===== config.mk =====
export PLATFORM = ihp-sg13g2
export DESIGN_NAME = fetch_unit
export DESIGN_NICKNAME = d
export VERILOG_FILES = /design/src/rtl/fetch_unit.sv
export SDC_FILE = /design/constraint.sdc
export NUM_CORES = 1
export LEC_CHECK = 0
export ABC_CLOCK_PERIOD_IN_PS = 3950
export BUFFER_PORTS_ARGS = -buffer_cell sg13g2_buf_2
export CORE_MARGIN = 18
export CORE_UTILIZATION = 63
export DETAILED_ROUTE_END_ITERATION = 12
export GPL_TIMING_DRIVEN = 0
export PLACE_DENSITY_LB_ADDON = 0.12
export SYNTH_ARGS = -nofsm -noshare
export SYNTH_HDL_FRONTEND = slang
export SYNTH_SLANG_ARGS = --single-unit

===== constraint.sdc =====
create_clock -name clk_i -period 3.95 [get_ports clk_i]
set_input_delay 0.1975 -clock clk_i [delete_from_list [all_inputs] [get_ports clk_i]]
set_output_delay 0.1975 -clock clk_i [all_outputs]
set_load 0.05 [all_outputs]

===== src/rtl/fetch_unit.sv =====
// Decoupled instruction fetch front end: credit-limited in-order read requests,
// a DEPTH-entry prefetch FIFO of {pc, instr}, and flush-on-redirect with stale-response drop.
module fetch_unit #(
  parameter int                    ADDR_WIDTH  = 32,
  parameter int                    INSTR_WIDTH = 32,
  parameter int                    DEPTH       = 4,
  parameter logic [ADDR_WIDTH-1:0] RESET_PC    = '0
) (
  input  logic                   clk_i,
  input  logic                   reset_i,
  output logic                   mem_rd_req_valid_o,
  input  logic                   mem_rd_req_ready_i,
  output logic [ADDR_WIDTH-1:0]  mem_rd_addr_o,
  input  logic                   mem_rd_resp_valid_i,
  input  logic [INSTR_WIDTH-1:0] mem_rd_data_i,
  input  logic                   redirect_i,
  input  logic [ADDR_WIDTH-1:0]  redirect_pc_i,
  output logic                   instr_valid_o,
  input  logic                   instr_ready_i,
  output logic [INSTR_WIDTH-1:0] instr_o,
  output logic [ADDR_WIDTH-1:0]  instr_pc_o
);

  localparam int CW = $clog2(DEPTH) + 1;
  localparam int PW = $clog2(DEPTH);
  localparam logic [ADDR_WIDTH-1:0] PC_INC = ADDR_WIDTH'(INSTR_WIDTH / 8);

  logic [ADDR_WIDTH-1:0]  fetch_pc_q, fetch_pc_d;
  logic [ADDR_WIDTH-1:0]  resp_pc_q, resp_pc_d;
  logic [CW-1:0]          inflight_q, inflight_d;
  logic [CW-1:0]          drop_q, drop_d;
  logic [CW-1:0]          count_q, count_d;
  logic [PW-1:0]          rd_ptr_q, rd_ptr_d;
  logic [PW-1:0]          wr_ptr_q, wr_ptr_d;
  logic [ADDR_WIDTH-1:0]  pc_mem [DEPTH];
  logic [INSTR_WIDTH-1:0] instr_mem [DEPTH];

  logic          accept, resp, push, pop;
  logic [CW:0]   used;

  // One extra bit so the credit sum cannot wrap.
  assign used               = {1'b0, count_q} + {1'b0, inflight_q} - {1'b0, drop_q};
  assign mem_rd_req_valid_o = used < (CW+1)'(DEPTH);
  assign mem_rd_addr_o      = fetch_pc_q;
  assign instr_valid_o      = count_q != '0;
  assign instr_o            = instr_mem[rd_ptr_q];
  assign instr_pc_o         = pc_mem[rd_ptr_q];

  assign accept = mem_rd_req_valid_o && mem_rd_req_ready_i;
  assign resp   = mem_rd_resp_valid_i && (inflight_q != '0);
  assign push   = resp && (drop_q == '0) && !redirect_i;
  assign pop    = instr_valid_o && instr_ready_i;

  always_comb begin
    fetch_pc_d = fetch_pc_q;
    resp_pc_d  = resp_pc_q;
    inflight_d = inflight_q + CW'(accept) - CW'(resp);
    drop_d     = drop_q - CW'(resp && (drop_q != '0));
    count_d    = count_q + CW'(push) - CW'(pop);
    rd_ptr_d   = rd_ptr_q + PW'(pop);
    wr_ptr_d   = wr_ptr_q + PW'(push);
    if (accept) fetch_pc_d = fetch_pc_q + PC_INC;
    if (push)   resp_pc_d  = resp_pc_q + PC_INC;
    // Everything still outstanding after this cycle's updates is stale.
    if (redirect_i) begin
      fetch_pc_d = redirect_pc_i;
      resp_pc_d  = redirect_pc_i;
      drop_d     = inflight_d;
      count_d    = '0;
      rd_ptr_d   = '0;
      wr_ptr_d   = '0;
    end
  end

  always_ff @(posedge clk_i) begin
    if (reset_i) begin
      fetch_pc_q <= RESET_PC;
      resp_pc_q  <= RESET_PC;
      inflight_q <= '0;
      drop_q     <= '0;
      count_q    <= '0;
      rd_ptr_q   <= '0;
      wr_ptr_q   <= '0;
    end else begin
      fetch_pc_q <= fetch_pc_d;
      resp_pc_q  <= resp_pc_d;
      inflight_q <= inflight_d;
      drop_q     <= drop_d;
      count_q    <= count_d;
      rd_ptr_q   <= rd_ptr_d;
      wr_ptr_q   <= wr_ptr_d;
    end
  end

  always_ff @(posedge clk_i) begin
    if (push) begin
      pc_mem[wr_ptr_q]    <= resp_pc_q;
      instr_mem[wr_ptr_q] <= mem_rd_data_i;
    end
  end

  always_ff @(posedge clk_i) begin
    if (!reset_i) begin
      assert (!(mem_rd_resp_valid_i && inflight_q == '0))
        else $error("fetch_unit: read response with no request in flight");
      assert (!(push && count_q == CW'(DEPTH) && !pop))
        else $error("fetch_unit: prefetch FIFO overflow");
    end
  end

endmodule


# ---- After elaboration in Yosys (flattened, before gate mapping)
# Memory sizes are Yosys's and may differ from the RTL's. A register that Yosys moved wholly into a read port is not among the register bits.
# Index checks and enable logic that the tools add are counted.
dict set report totals {
  mem_bits_rw 256
  elab_cells 44
  out_inout_bits 98
  inputBits 70
  memories 2
  register_bits 77
}
dict set report classes {
  addsub 11
  muxes 9
  n_lt_le_gt_ge 1
  n_reduce_logical 14
}
# memory depth word_bits rd rd_ports_with_merged_regs wr line
set memory_table {}
lappend memory_table {instr_mem 4 32 1 1 1 36} ;# logic [INSTR_WIDTH-1:0] instr_mem [DEPTH];
lappend memory_table {pc_mem 4 32 1 1 1 35} ;# logic [ADDR_WIDTH-1:0] pc_mem [DEPTH];
# operator n
set ops {}
lappend ops {{$mux W32} 4}
lappend ops {{$add A32 B3 Y32 const B} 2}
lappend ops {{$reduce_bool A3 Y1} 3}
lappend ops {{$sub A3 B1 Y3} 3}
lappend ops {{$add A3 B1 Y3} 2}
lappend ops {{$logic_and A1 B1 Y1} 6}
lappend ops {{$add A2 B1 Y2} 2}
lappend ops {{$add A3 B3 Y4} 1}
lappend ops {{$lt A4 B3 Y1 const B} 1}
lappend ops {{$mux W2} 2}
lappend ops {{$reduce_bool A2 Y1} 2}
lappend ops {{$sub A4 B3 Y4} 1}
lappend ops {{$logic_not A3 Y1} 1}
lappend ops {{$mux W3} 1}
lappend ops {{$mux W1} 2}
lappend ops {{$reduce_or A2 Y1} 1}
lappend ops {{$logic_not A1 Y1} 1}

# ---- Longest topological paths before layout
# Gate-level depths: netlist of the first run.
dict set report logic_depth {
  ltp_word 7
  mapped_depth 12
  depth_no_buf 8
}

# ---- Worst setup path before layout of the first run
# Ideal clock, no wire load.
dict set report synth_timing {
  kind {reg-to-reg}
  startpoint {register fetch_pc_q[3], in the netlist mem_rd_addr_o[3]}
  endpoint {register fetch_pc_q[21], in the netlist mem_rd_addr_o[21]}
  t_arrival_ns 1.492
  stages_incl_launch_ff 11
  setup_slack_ns 2.332
  path_cell_list {dfrbpq_1 and4_1 and3_1 buf_2 nand4_1 buf_4 inv_1 nand3_1 buf_4 nor4_1 nor4_2}
}
dict set report synth_via {
  elab_chain_len 3
}
# item line
set synth_lines {}
lappend synth_lines {{start, declared} 28} ;# logic [ADDR_WIDTH-1:0] fetch_pc_q, fetch_pc_d;
lappend synth_lines {{start signal, assigned} 85} ;# fetch_pc_q <= fetch_pc_d;
lappend synth_lines {{$add A32 B3 Y32} 62} ;# if (accept) fetch_pc_d = fetch_pc_q + PC_INC;
lappend synth_lines {{$mux W32} 62}
lappend synth_lines {{$mux W32} 65} ;# if (redirect_i) begin
# Every way passes these cells. The select of a mux whose other input is x is not followed.
# A chain may end at the register's enable or synchronous reset.

# ---- Worst setup path after layout of the first run
dict set report layout_timing {
  startpoint {register drop_q[1]}
  endpoint {register fetch_pc_q[14], in the netlist mem_rd_addr_o[14]}
}
dict set report layout_via {
  elab_chain_len 4
}
# item line
set layout_lines {}
lappend layout_lines {{start, declared} 31} ;# logic [CW-1:0] drop_q, drop_d;
lappend layout_lines {{start signal, assigned} 88} ;# drop_q <= drop_d;
lappend layout_lines {{$sub A4 B3 Y4} 42} ;# assign used = {1'b0, count_q} + {1'b0, inflight_q} - {1'b0, drop_q};
lappend layout_lines {{$lt A4 B3 Y1} 43} ;# assign mem_rd_req_valid_o = used < (CW+1)'(DEPTH);
lappend layout_lines {{$logic_and A1 B1 Y1} 49} ;# assign accept = mem_rd_req_valid_o && mem_rd_req_ready_i;
lappend layout_lines {{$reduce_bool A2 Y1 (no line)} --}
# Every way passes these cells.

==> results of run 1 <==
==> power groups by stage <==
stage | Sequential [mW] | Combinational (mW) | Clock [mW]
CTS | 5.16 | 1.62 | 2.96
floorplan | 5.19 | 1.14 | 0
detailed placement | 5.20 | 1.61 | 0
finish | 5.16 | 1.61 | 2.95
global placement | 5.18 | 1.57 | 0
global route | 5.19 | 1.71 | 3.09
==> worst max-delay path, stage by stage (launching register included) <==
cell             delay [ns]
sg13g2_dfrbpq_1        0.21
sg13g2_buf_16          0.09
sg13g2_buf_1           0.16
sg13g2_xnor2_1         0.12
sg13g2_xnor2_1         0.15
sg13g2_nand2b_1        0.11
sg13g2_a221oi_1        0.20
sg13g2_or3_1           0.16
sg13g2_buf_8           0.08
sg13g2_buf_1           0.25
sg13g2_buf_16          0.15
sg13g2_buf_1           0.19
sg13g2_nand4_1         0.19
sg13g2_xor2_1          0.13
sg13g2_a21oi_1         0.10
==> placed cells by master, fill, tap and decap left out <==
cell type | synthesis | routed
sg13g2_buf_1 | 67 | 141
sg13g2_o21ai_1 | 37 | 37
sg13g2_nor4_2 | 3 | 3
sg13g2_a21o_1 | 4 | 4
sg13g2_and4_1 | 8 | 8
sg13g2_buf_16 | 2 | 51
sg13g2_nor3_2 | 10 | 10
sg13g2_mux4_1 | 64 | 64
sg13g2_buf_8 | 13 | 22
sg13g2_or4_1 | 1 | 1
sg13g2_buf_2 | 16 | 181
sg13g2_a21oi_1 | 60 | 60
sg13g2_a22oi_1 | 5 | 5
sg13g2_nand2b_1 | 6 | 6
sg13g2_mux2_1 | 261 | 261
sg13g2_inv_4 | 1 | 1
sg13g2_or2_1 | 6 | 6
sg13g2_xor2_1 | 27 | 27
sg13g2_nor3_1 | 16 | 16
sg13g2_a221oi_1 | 3 | 3
sg13g2_and3_1 | 13 | 13
sg13g2_xnor2_1 | 25 | 25
sg13g2_tiehi | 1 | 331
sg13g2_nand4_1 | 22 | 22
sg13g2_nor2_2 | 5 | 5
sg13g2_mux2_2 | 1 | 1
sg13g2_nand2_1 | 33 | 33
sg13g2_or3_1 | 4 | 4
sg13g2_nand3_1 | 22 | 22
sg13g2_nor2b_2 | 1 | 1
sg13g2_buf_4 | 13 | 13
sg13g2_inv_1 | 20 | 20
sg13g2_nor2_1 | 35 | 35
sg13g2_dfrbpq_1 | 331 | 331
sg13g2_and2_1 | 16 | 16
sg13g2_nor2b_1 | 20 | 20
sg13g2_nor4_1 | 6 | 6
==> cell usage after synthesis, types with 6 or more instances <==
cell type,number,area share
sg13g2_nor3_2,10,0.0057
sg13g2_xnor2_1,25,0.013
sg13g2_nand3_1,22,0.0069
sg13g2_o21ai_1,37,0.012
sg13g2_buf_1,67,0.017
sg13g2_nor2_1,35,0.0088
sg13g2_nor2b_1,20,0.0063
sg13g2_and4_1,8,0.0040
sg13g2_and2_1,16,0.0050
sg13g2_mux4_1,64,0.085
sg13g2_xor2_1,27,0.014
sg13g2_buf_8,13,0.011
sg13g2_and3_1,13,0.0057
sg13g2_nor3_1,16,0.0050
sg13g2_a21oi_1,60,0.019
sg13g2_nand2_1,33,0.0083
sg13g2_mux2_1,261,0.16
sg13g2_nor4_1,6,0.0023
sg13g2_nand4_1,22,0.0083
sg13g2_buf_2,16,0.0050
sg13g2_dfrbpq_1,331,0.56
sg13g2_buf_4,13,0.0066
sg13g2_nand2b_1,6,0.0019
sg13g2_or2_1,6,0.0019
sg13g2_inv_1,20,0.0038
==> state kept, by name, summed over array words and instances, names as in the netlist, 3 cells and up <==
register and cells:
pc_mem 128, drop_q 3, mem_rd_addr_o 31, instr_mem 128, resp_pc_q 31, count_q 3, inflight_q 3
==> metal layers <==
metal | GRT usage | wire length (um)
Metal2 | 0.298 | 29800
Metal3 | 0.180 | 23800
Metal4 | 0.00287 | 1470
Metal5 | 0 | 28
==> cell type report <==
cell class | count | area [um^2] | area share
inverters | 21 | 120 | 0.00336
multi-input cells | 714 | 11200 | 0.314
clock buffers | 58 | 2430 | 0.0684
repair buffers | 239 | 2030 | 0.0571
tie cells | 331 | 2400 | 0.0674
plain buffers | 111 | 1220 | 0.0342
flip-flops and latches | 331 | 16200 | 0.455
==> per-stage QoR <==
| stage | total power, mW | std cells | setup WS (ns) |
|---|---|---|---|
| finish | 9.72 | 1805 | 1.53 |
| global route | 9.98 | 1805 | 1.32 |
| CTS | 9.74 | 1805 | 1.54 |
| detailed placement | 6.81 | 1747 | 1.55 |
| global placement | 6.76 | 1673 | 2.13 |
| floorplan | 6.33 | 1508 | 2.33 |
==> final timing paths <==
kind	to	slack [ns]	depth (start not counted)
hold reg to reg	pc_mem[3][6]	0.30	2
hold / removal	mem_rd_addr_o[1]	0.07	3
setup / recovery	mem_rd_addr_o[14]	1.53	14
setup reg to reg	mem_rd_addr_o[14]	1.53	14
==> kinds of logic (layout without fill, tap and decap cells) <==
kind of cell | after synthesis | in the layout | synth area share
buffers and inverters | 132 | 429 | 0.0465
AOI/OAI and AO/OA | 109 | 109 | 0.0358
and+or+nand+nor | 227 | 227 | 0.0772
xor gates and xnor gates | 52 | 52 | 0.0262
muxes | 326 | 326 | 0.250
other | 1 | 331 | 0.000252
DFF | 331 | 331 | 0.564
==> flow_results.org, run 1 <==
** Run status
- Outcome :: finished clean

** Final layout
- Filler Cells Inserted :: 1651
- Design area :: 0.0356 mm^2
- The repair_antennas step left the layout with diodes totalling 0.
- In the final layout, the share of cells above drive strength 1 is 0.160.
- Relative to the synthesized area, the layout overhead comes to 23.9%.
- Number of nets in the finished design :: 1870
- Fraction of the core area covered by cells at the end of the flow :: 0.790

** STA
- Dividing the final minimum period by the clock period gives 0.612.
- Min Tclk post-route :: 2.42 ns
- The number of max-fanout violations in the final report is 0.
- Summed over all failing endpoints, the final setup total negative slack is 0 ns.
- Worst clock skew :: 0.00654 ns
- Worst-case hold slack :: 0.0740 ns
- Slew Viols, Final :: 0
- Setup repair after global routing left no endpoint under its margin.
- Worst slew margin relative to its limit :: 0.806
- Setup violations remaining at the end of the flow were counted as 0.
- Based on the critical path, the design can be clocked at up to 414 MHz.
- Slew of the pin with the lowest slew margin :: 0.486 ns
- Total count of hold-check failures in the final report :: 0

** Drt
- Vias after detailed routing :: 10600
- Once detail routing completed, the nets flagged for antenna violations numbered 0.
- Number of detailed-routing iterations run before antenna repair :: 4
- Dividing the detail-routed via count by the number of cells gives 5.85.
- DRC :: 0
- Detailed-route wire length per cell :: 30.5 um
- Iteration-0 DRC Markers :: 467
- The final layout contains routed wiring with a total length of 55.1 mm.

** Synthesis
- Syn avg cell area :: 24.4 um^2
- Among all flip-flop cells after synthesis, the most frequent one is sg13g2_dfrbpq_1.
- For this run, the number of Yosys warnings is 1.
- After synthesis, the netlist uses 37 different library cells.
- The share of the Yosys chip area taken by registers is 0.564.
- The synthesized design contains 331 register bits.
- Cell area after synthesis :: 0.0288 mm^2
- In the synthesized netlist, the number of instances is 1178.

** Floorplanning
- Die span in y :: 250 um
- During I/O placement, the number of pins put on the boundary was 168.
- Starting Density :: 0.637
- In this run the standard cell core region covers 0.0451 mm^2.
- Tapcell Cnt :: 0
- The initialized floorplan defines 56 standard-cell rows.
- Die outline area :: 0.0623 mm^2
- The die is 250 um wide.

** Critical path
- CP Class :: flop to flop
- STA classifies the critical path startpoint as a flop.
- Data arrives at the worst endpoint at 2.60 ns.
- Crit path max fanout :: 8
- Critical path data required time :: 4.13 ns
- The worst register-to-register path begins at drop_q[1].
- Endpoint class of the critical path :: flop
- The most critical setup path has its startpoint at drop_q[1].

** Power and ir drop
- For this design the ratio of total power to cell area is 273 mW/mm^2.
- Switching share of total power :: 0.212
- Part of the power in combinational logic :: 0.165
- The internal power of the cells totals 7.66 mW.
- Static power due to leakage :: 861 nW
- Sequential fraction of design power :: 0.531
- Clock share of power :: 0.303
- Sw Pwr :: 2.06 mW
- Across the VDD grid, the largest voltage drop is 3150 uV.

** CTS
- CTS tree :: done
- The tree is rooted in a sg13g2_buf_8.
- Post-CTS timing repair inserted 0 buffers for setup.
- Clock transition at the register clock pins on the worst setup and hold paths after CTS :: 0.03 ns
- In this run the number of H-tree levels came out at 3.
- Inserted Clock Buffers :: 51
- Total number of clock tree sinks :: 331
- Buffers inserted to repair hold after CTS numbered 0.
- Once the clock tree was built, the resizer swapped 0 gates to a different size.
- Longest Clk Path Bufs :: 3
- The later pin in the worst-skew pair is clocked with a latency of 0.32 ns.

** GRT
- Across every metal layer, demand over resource in global routing totals 0.117.
- The via count of the first global-routing pass came to 11500.
- The first global-routing pass estimated 84.4 mm of wire.
- The initial antenna violation count came to 0.
- Maximum number of pins on one net before global-route repair :: 9
- Global-route congestion overflow total :: 0

** Worst hold path
- The worst hold path belongs to the class primary input to flop.
- Worst Min Path Start :: redirect_pc_i[1]

** Placed design
- Quantity of I/O buffers inserted on ports :: 165
- Half-perimeter wire length of the detailed placement result :: 42.7 mm
- Routability congestion estimate :: 0.563
- The placed instances occupy a cell area of 0.0332 mm^2.

** Flow run
- Max-cap violations in this run came to 0.
No activity file was read; power rests on OpenSTA's default activity.
==> run 2: changes to the inputs <==
- ABC_CLOCK_PERIOD_IN_PS: 3950 -> 2050
- CORE_UTILIZATION: 63 -> 53
- clock period: 3.95 -> 2.05 ns (I/O delays scaled with it)
==> flow_results.org, run 2 (synthesis gave the netlist of run 1 again) <==
** Floorplanning
- The floorplan step defined a die boundary enclosing 0.0723 mm^2.
- Measured along the y axis, the die boundary spans 269 um.
- Area of the core :: 0.0536 mm^2
- In this run the horizontal extent of the chip is 269 um.
- In this run the core area contains 61 standard-cell rows.
- Starting Density :: 0.537
- I/O pin count :: 168
- The flow inserted 0 tap cells.

** CTS
- Clock transition at the register clock pins on the worst setup and hold paths after CTS :: 0.03 ns
- In this run, CTS created clock tree buffers numbering 51.
- Clock insertion delay at the later pin of the skew report :: 0.32 ns
- The tree is rooted in a sg13g2_buf_8.
- CTS tree :: done
- H-tree Lvls :: 3
- Total number of clock tree sinks :: 331
- Longest Clk Path Bufs :: 3

** STA
- In the final timing run, aggregate negative setup slack is 0 ns.
- The number of max-fanout violations in the final report is 0.
- Min Tclk post-route :: 1.92 ns
- On the final layout, the worst clock skew is 0.00749 ns.
- For the pin with the worst max-slew slack, the measured transition is 0.476 ns.
- Max Freq :: 522 MHz
- Slew Viols, Final :: 0
- In the finished design, the share of the clock period the worst path needs comes to 0.935.
- Worst path setup slack after routing :: 0.133 ns
- Final count of negative-setup-slack endpoints :: 0
- Total count of hold-check failures in the final report :: 0
- The worst pin sits at a relative slew slack of 0.810.

** Final layout
- Most used cells in the layout excluding fill and tap cells :: 331 x sg13g2_tiehi, 330 x sg13g2_dfrbpq_1, 261 x sg13g2_mux2_1, 203 x sg13g2_buf_2, 113 x sg13g2_buf_1
- Syn-to-layout area delta :: 26.7%
- Ratio of cells with drive above 1 in the final layout :: 0.176
- Leading registers by flop count :: instr_mem (128), pc_mem (128)
- Fraction of the core area covered by cells at the end of the flow :: 0.680
- Most common cell after layout, fill and taps aside :: sg13g2_tiehi
- Design area :: 0.0364 mm^2
- Area occupied by multi-input gates :: 0.0112 mm^2
- Number of nets in the finished design :: 1913
- 0 antenna diodes ended up in the layout.
- After filler insertion, the fill cell instance count of the layout stands at 2377.
- The sequential cells in the finished layout cover a total of 0.0162 mm^2.

** Critical path
- Crit path max fanout :: 8
- The critical path is of the flop to flop type.
- Data arrival time of the worst path :: 2.11 ns
- The most critical setup path has its startpoint at drop_q[0].
- The worst setup path is captured at a flop.
- Element type at the critical path start :: flop
- Register-to-Register Setup Slack :: 0.13 ns
- Beginning of the worst register-to-register path :: drop_q[0]
- Capture point of the worst reg-to-reg path :: instr_mem[1][4]
- For the worst setup path, the data required time is 2.24 ns.
- Depth of the worst register-to-register path :: 12

** Worst hold path
- Hold Path Cell Cnt :: 3
- The worst hold path belongs to the class primary input to flop.
- In this run the most critical hold path is launched from redirect_pc_i[7].
- End of the worst hold path :: resp_pc_q[7]

** GRT
- Maximum number of pins on one net before global-route repair :: 9
- The initial antenna violation count was 0.
- Wire length of the first global-routing pass :: 84.3 mm
- Across every metal layer, demand over resource in global routing totals 0.100.
- Global-route congestion overflow total :: 0
- Via count of the first global-routing pass :: 11600

** Flow run
- The tool flagged a number of max-cap violations equal to 0.

** Power and ir drop
- PwrDens :: 516 mW/mm^2
- Overall power :: 18.8 mW
- Static power due to leakage :: 1340 nW
- Cell internal pwr :: 14.8 mW
- Switching share of total power :: 0.213
- Sequential fraction of design power :: 0.528
- Of the total power, the clock network draws 0.303.
- Sw Pwr :: 4.00 mW
- Part of the power in combinational logic :: 0.169
- IR analysis of the VDD net gives a maximum drop of 8480 uV.

** Drt
- DRC :: 0
- For this block, the initial DRC count from the detailed router was 474.
- Detailed-route vias per instance :: 5.69
- Vias after detailed routing :: 10500
- The first TritonRoute pass finished after 5 iterations.
- Dividing the detail-routed wire length by the instance count gives 30.3 um.
- The count of nets left with antenna violations once routing finished came out at 0.
- The final layout contains routed wiring with a total length of 55.9 mm.

** Placed design
- DP Worst Slack :: -0.357 ns
- Placement-stage cell area :: 0.0332 mm^2
- Half-perimeter wire length of the detailed placement result :: 43.0 mm
- During placement, the flow inserted port buffers numbering 165.
- Routability congestion estimate :: 0.548

** Run status
- Outcome :: finished clean
## run 2: cell count changes in the layout (fill, tap and decap cells not counted), moves of 2 or more
| cell | previous run | this run |
|---|---|---|
| sg13g2_dlygate4sd3_1 | 0 | 37 |
| sg13g2_buf_1 | 141 | 113 |
| sg13g2_buf_2 | 181 | 203 |
| sg13g2_buf_4 | 13 | 23 |
| sg13g2_buf_8 | 22 | 24 |
## run 2: area by class of cell
class / instances / share of cell area
sequential: 331 / 0.445
multi-input combinational: 714 / 0.308
timing repair buffer: 282 / 0.0773
clock buffer: 58 / 0.0668
tie: 331 / 0.0659
buffer: 111 / 0.0337
inverter: 21 / 0.00329
## run 2: how the worst max path moves through the flow
| stage | slack, ns | cells after the start | endpoint |
|---|---|---|---|
| floorplan | 0.43 | 10 | mem_rd_addr_o[21] |
| global placement | 0.23 | 8 | pc_mem[3][16] |
| detailed placement | -0.36 | 12 | instr_mem[3][24] |
| CTS | 0.004 | 14 | mem_rd_addr_o[14] |
| global route | -0.004 | 12 | instr_mem[1][4] |
| finish | 0.13 | 12 | instr_mem[1][4] |
## run 2: through the flow
stage | cells | hold slack (ns)
floorplan | 1508 | 0.212
global route | 1848 | 0.0129
global placement | 1673 | 0.276
detailed placement | 1747 | 0.285
finish | 1848 | 0.0167
CTS | 1844 | 0.00104
## run 2: critical path, stage by stage (launching register included)
cell and delay, ns:
sg13g2_dfrbpq_1 0.18, sg13g2_buf_8 0.08, sg13g2_buf_1 0.15, sg13g2_nor2_2 0.12
sg13g2_nand3_1 0.13, sg13g2_nor2b_2 0.15, sg13g2_nand2_1 0.10, sg13g2_nor2_1 0.10
sg13g2_buf_2 0.14, sg13g2_buf_4 0.15, sg13g2_buf_4 0.13, sg13g2_buf_2 0.16
sg13g2_mux2_1 0.20
## run 2: power by group through the flow
stage	clock (mW)	combinational [mW]	sequential, mW
after floorplan	0	2.21	9.99
after global placement	0	3.05	9.98
after global routing	5.98	3.37	9.98
final	5.71	3.17	9.94
after CTS	5.75	3.19	9.94
after detailed placement	0	3.11	10.0
## run 2: per-layer routing
metal,track usage,routed length [um],vias up,share of wire
Metal2,0.248,30600,4814,0.55
Metal5,0,7,-,0.00013
Metal3,0.161,24700,115,0.44
Metal4,0,554,2,0.0099
Metal1,-,-,5576,-
## run 2: timing repair
item | 4_1_cts | 5_1_grt
pin swaps | 3 | 11
setup buffers | 2 | 4
hold buffers | 37 | 0
gates resized for setup | 32 | 20
gates cloned | 0 | 0
setup endpoints to repair | 240 | 204
hold endpoints to repair | 130 | 0
==> run 3: changes to the inputs <==
- ABC_CLOCK_PERIOD_IN_PS: 2050 -> 1550
- clock period: 2.05 -> 1.55 ns (I/O delays scaled with it)
==> flow_results.org, run 3 (synthesis gave the netlist of run 1 again) <==
** Power and ir drop
- The analysis attributes to net switching a power of 5.42 mW.
- Overall power :: 25.3 mW
- Of the total power, the share spent switching nets is 0.214.
- Static power due to leakage :: 1240 nW
- Dividing total power by cell area gives a power density of 639 mW/mm^2.
- The share of total power dissipated in the clock network is 0.298.
- Max IR drop VDD :: 5970 uV
- Sequential fraction of design power :: 0.520
- Cell internal pwr :: 19.9 mW
- Of the total power, combinational logic draws 0.182.

** CTS
- The longest clock path from root to sink contains 3 buffers.
- Clock insertion delay at the later pin of the skew report :: 0.32 ns
- Total number of clock tree sinks :: 331
- CTS tree :: done
- In this run the number of H-tree levels came out at 3.
- The tree is rooted in a sg13g2_buf_8.
- Clock transition at the register clock pins on the worst setup and hold paths after CTS :: 0.03 ns
- Buffers inserted during clock tree synthesis total 51.

** Placed design
- Quantity of I/O buffers inserted on ports :: 165
- In this run the cell area measured after placement is 0.0332 mm^2.
- Placed instance count :: 1747
- Routability congestion estimate :: 0.552
- Prior to clock tree synthesis, the placed netlist has a worst setup slack of -0.848 ns.
- Half-perimeter wire length of the detailed placement result :: 42.4 mm

** Drt
- Detailed-route vias per instance :: 5.72
- Sum of Metal3 wire segment lengths after detailed routing :: 25.5 mm
- Number of detailed-routing iterations run before antenna repair :: 5
- Dividing the detail-routed wire length by the instance count gives 30.6 um.
- In the final routing, the length of wire on Metal2 measures 32.5 mm.
- After detailed routing, the Metal4 layer carries 1.58 mm of wire.
- Detailed routing inserted a total of 11100 vias.
- DRC :: 0
- Iteration-0 DRC Markers :: 603
- DRT Wirelength :: 59.5 mm
- The count of nets left with antenna violations once routing finished came out at 0.

** STA
- Worst clock skew :: 0.0107 ns
- Worst-case hold slack :: 0.0268 ns
- Setup repair after global routing could not meet its margin everywhere.
- Final count of negative-setup-slack endpoints :: 57
- Slew of the pin with the lowest slew margin :: 0.354 ns
- Min Tclk post-route :: 1.69 ns
- Based on the critical path, the design can be clocked at up to 591 MHz.
- Accumulated negative setup slack :: -3.42 ns
- The number of failing hold endpoints at the final stage came to 0.
- Slew Viols, Final :: 0
- Worst slew margin relative to its limit :: 0.859
- Setup slack on the critical path of the routed design comes to -0.142 ns.
- The number of max-fanout violations in the final report is 0.
- Tcrit/Tclk final :: 1.09

** Final layout
- In the final layout, the share of cells above drive strength 1 is 0.226.
- Leading registers by flop count :: instr_mem (128), pc_mem (128)
- In the layout the commonest cells are 331 x sg13g2_tiehi, 316 x sg13g2_dfrbpq_1, 261 x sg13g2_mux2_1, 193 x sg13g2_buf_2, 131 x sg13g2_buf_1.
- Number of antenna diodes :: 0
- The net count of the finished layout is 2011.
- Once layout is complete, the cells apart from fillers number 1946.
- Filler Cells Inserted :: 2104
- The multi-input combinational cells in the finished layout cover a total of 0.0114 mm^2.
- Syn-to-layout area delta :: 37.8%
- Leaving out fill and tap cells, the most frequent cell in the layout is sg13g2_tiehi.
- Design area :: 0.0396 mm^2
- Measured on the finished design, the core utilization comes to 0.740.
- Across the whole layout, storage elements account for 0.0162 mm^2.

** Critical path
- STA classifies the critical path startpoint as a flop.
- Grouping stages by cell kind, the critical path spends the most delay in buffers and inverters.
- The critical path goes through buf_8 > buf_16 > nor2_2 > buf_2 > a22oi_1 > a22oi_1 > nor3_2 > or3_1 > buf_8 > buf_16 > buf_8 > nand3_1 > buf_4 > mux2_1 > nor3_2.
- At the worst endpoint, the required time is 1.74 ns.
- The cell that appears most often on the critical path is sg13g2_buf_8.
- Cell at the slowest stage of the critical path :: sg13g2_dfrbpq_2
- Beginning of the worst register-to-register path :: drop_q[0]
- The worst setup path is of the flop to flop kind.
- CP peak stage delay :: 0.18 ns
- Launching instance or port of the critical path :: drop_q[0]
- Crit path max fanout :: 8
- The critical path contains buffers and inverters numbering 7 combined.
- Endpoint class of the critical path :: flop
- Data arrival time of the worst path :: 1.88 ns

** Floorplanning
- I/O pin count :: 168
- After floorplanning, the core was divided into 61 placement rows.
- The die covers 0.0723 mm^2.
- Die span in y :: 269 um
- Die boundary width :: 269 um
- Starting Density :: 0.537
- Tapcell Cnt :: 0
- The core region is 0.0536 mm^2.

** Worst hold path
- The worst hold path belongs to the class primary input to flop.
- Worst Min Path Start :: redirect_pc_i[25]

** GRT
- Via count of the first global-routing pass :: 11800
- Entering global routing, the biggest net connects 9 pins.
- The initial antenna violation count is 0.
- The first global-routing pass estimated 86.5 mm of wire.
- Global-route usage over all layers :: 0.103
- Global routing finished with a remaining overflow of 0.

** Run status
- The run finished, with violations left.
- The checks that failed: setup timing.

** Flow run
- Max-cap violations in this run came to 0.
-- run 3: changes by cell type in the layout (fill, tap and decap cells not counted), moves of 7 or more --
cell	change
sg13g2_buf_1	+18
sg13g2_buf_16	+42
sg13g2_buf_2	-10
sg13g2_buf_8	+41
sg13g2_dfrbpq_1	-14
sg13g2_dfrbpq_2	+14
sg13g2_dlygate4sd3_1	+10
sg13g2_nand2_1	-7
sg13g2_nand2_2	+7
-- run 3: layer usage --
metal   GRT usage  up-vias  share of wire
Metal1          -     5789              -
Metal2      0.256     5097           0.55
Metal3      0.164      242           0.43
Metal4    0.00137        0          0.027
Metal5          0        -              0
-- run 3: what timing repair did --
action | CTS | global route
setup endpoints to repair | 375 | 290
pin swaps | 52 | 47
gates resized for setup | 226 | 114
hold buffers | 47 | 0
setup buffers | 61 | 56
hold endpoints to repair | 150 | 0
-- run 3: worst register-to-register path, delay by kind of cell, from the launching register on --
family | cells | stage delay [ns]
AO/OA/AOI/OAI | 2 | 0.19
buffers and inverters | 7 | 0.60
flip-flops | 1 | 0.18
multiplexers | 1 | 0.17
AND/OR/NAND/NOR | 5 | 0.42
-- run 3: cell type report --
type,count,share of cell area
sequential,331,0.410
multi-input combinational,714,0.286
timing repair buffer,387,0.131
clock buffer,58,0.0614
tie,331,0.0606
buffer,104,0.0474
inverter,21,0.00302
-- run 3: path summary, 6_finish.rpt --
path	end	slack, ns	cells past startpoint
worst max-delay path	mem_rd_addr_o[19]	-0.14	15
worst min-delay path	resp_pc_q[25]	0.03	3
worst max register to register	mem_rd_addr_o[19]	-0.14	15
worst min register to register	pc_mem[3][27]	0.29	2
-- run 3: power by group through the flow --
| stage | Clock (mW) | Combinational [mW] | Sequential, mW |
|---|---|---|---|
| finish | 7.55 | 4.60 | 13.2 |
| global route | 7.91 | 4.87 | 13.2 |
| CTS | 7.59 | 4.44 | 13.2 |
| detailed placement | 0 | 4.10 | 13.2 |
| global placement | 0 | 4.03 | 13.2 |
| floorplan | 0 | 2.92 | 13.2 |
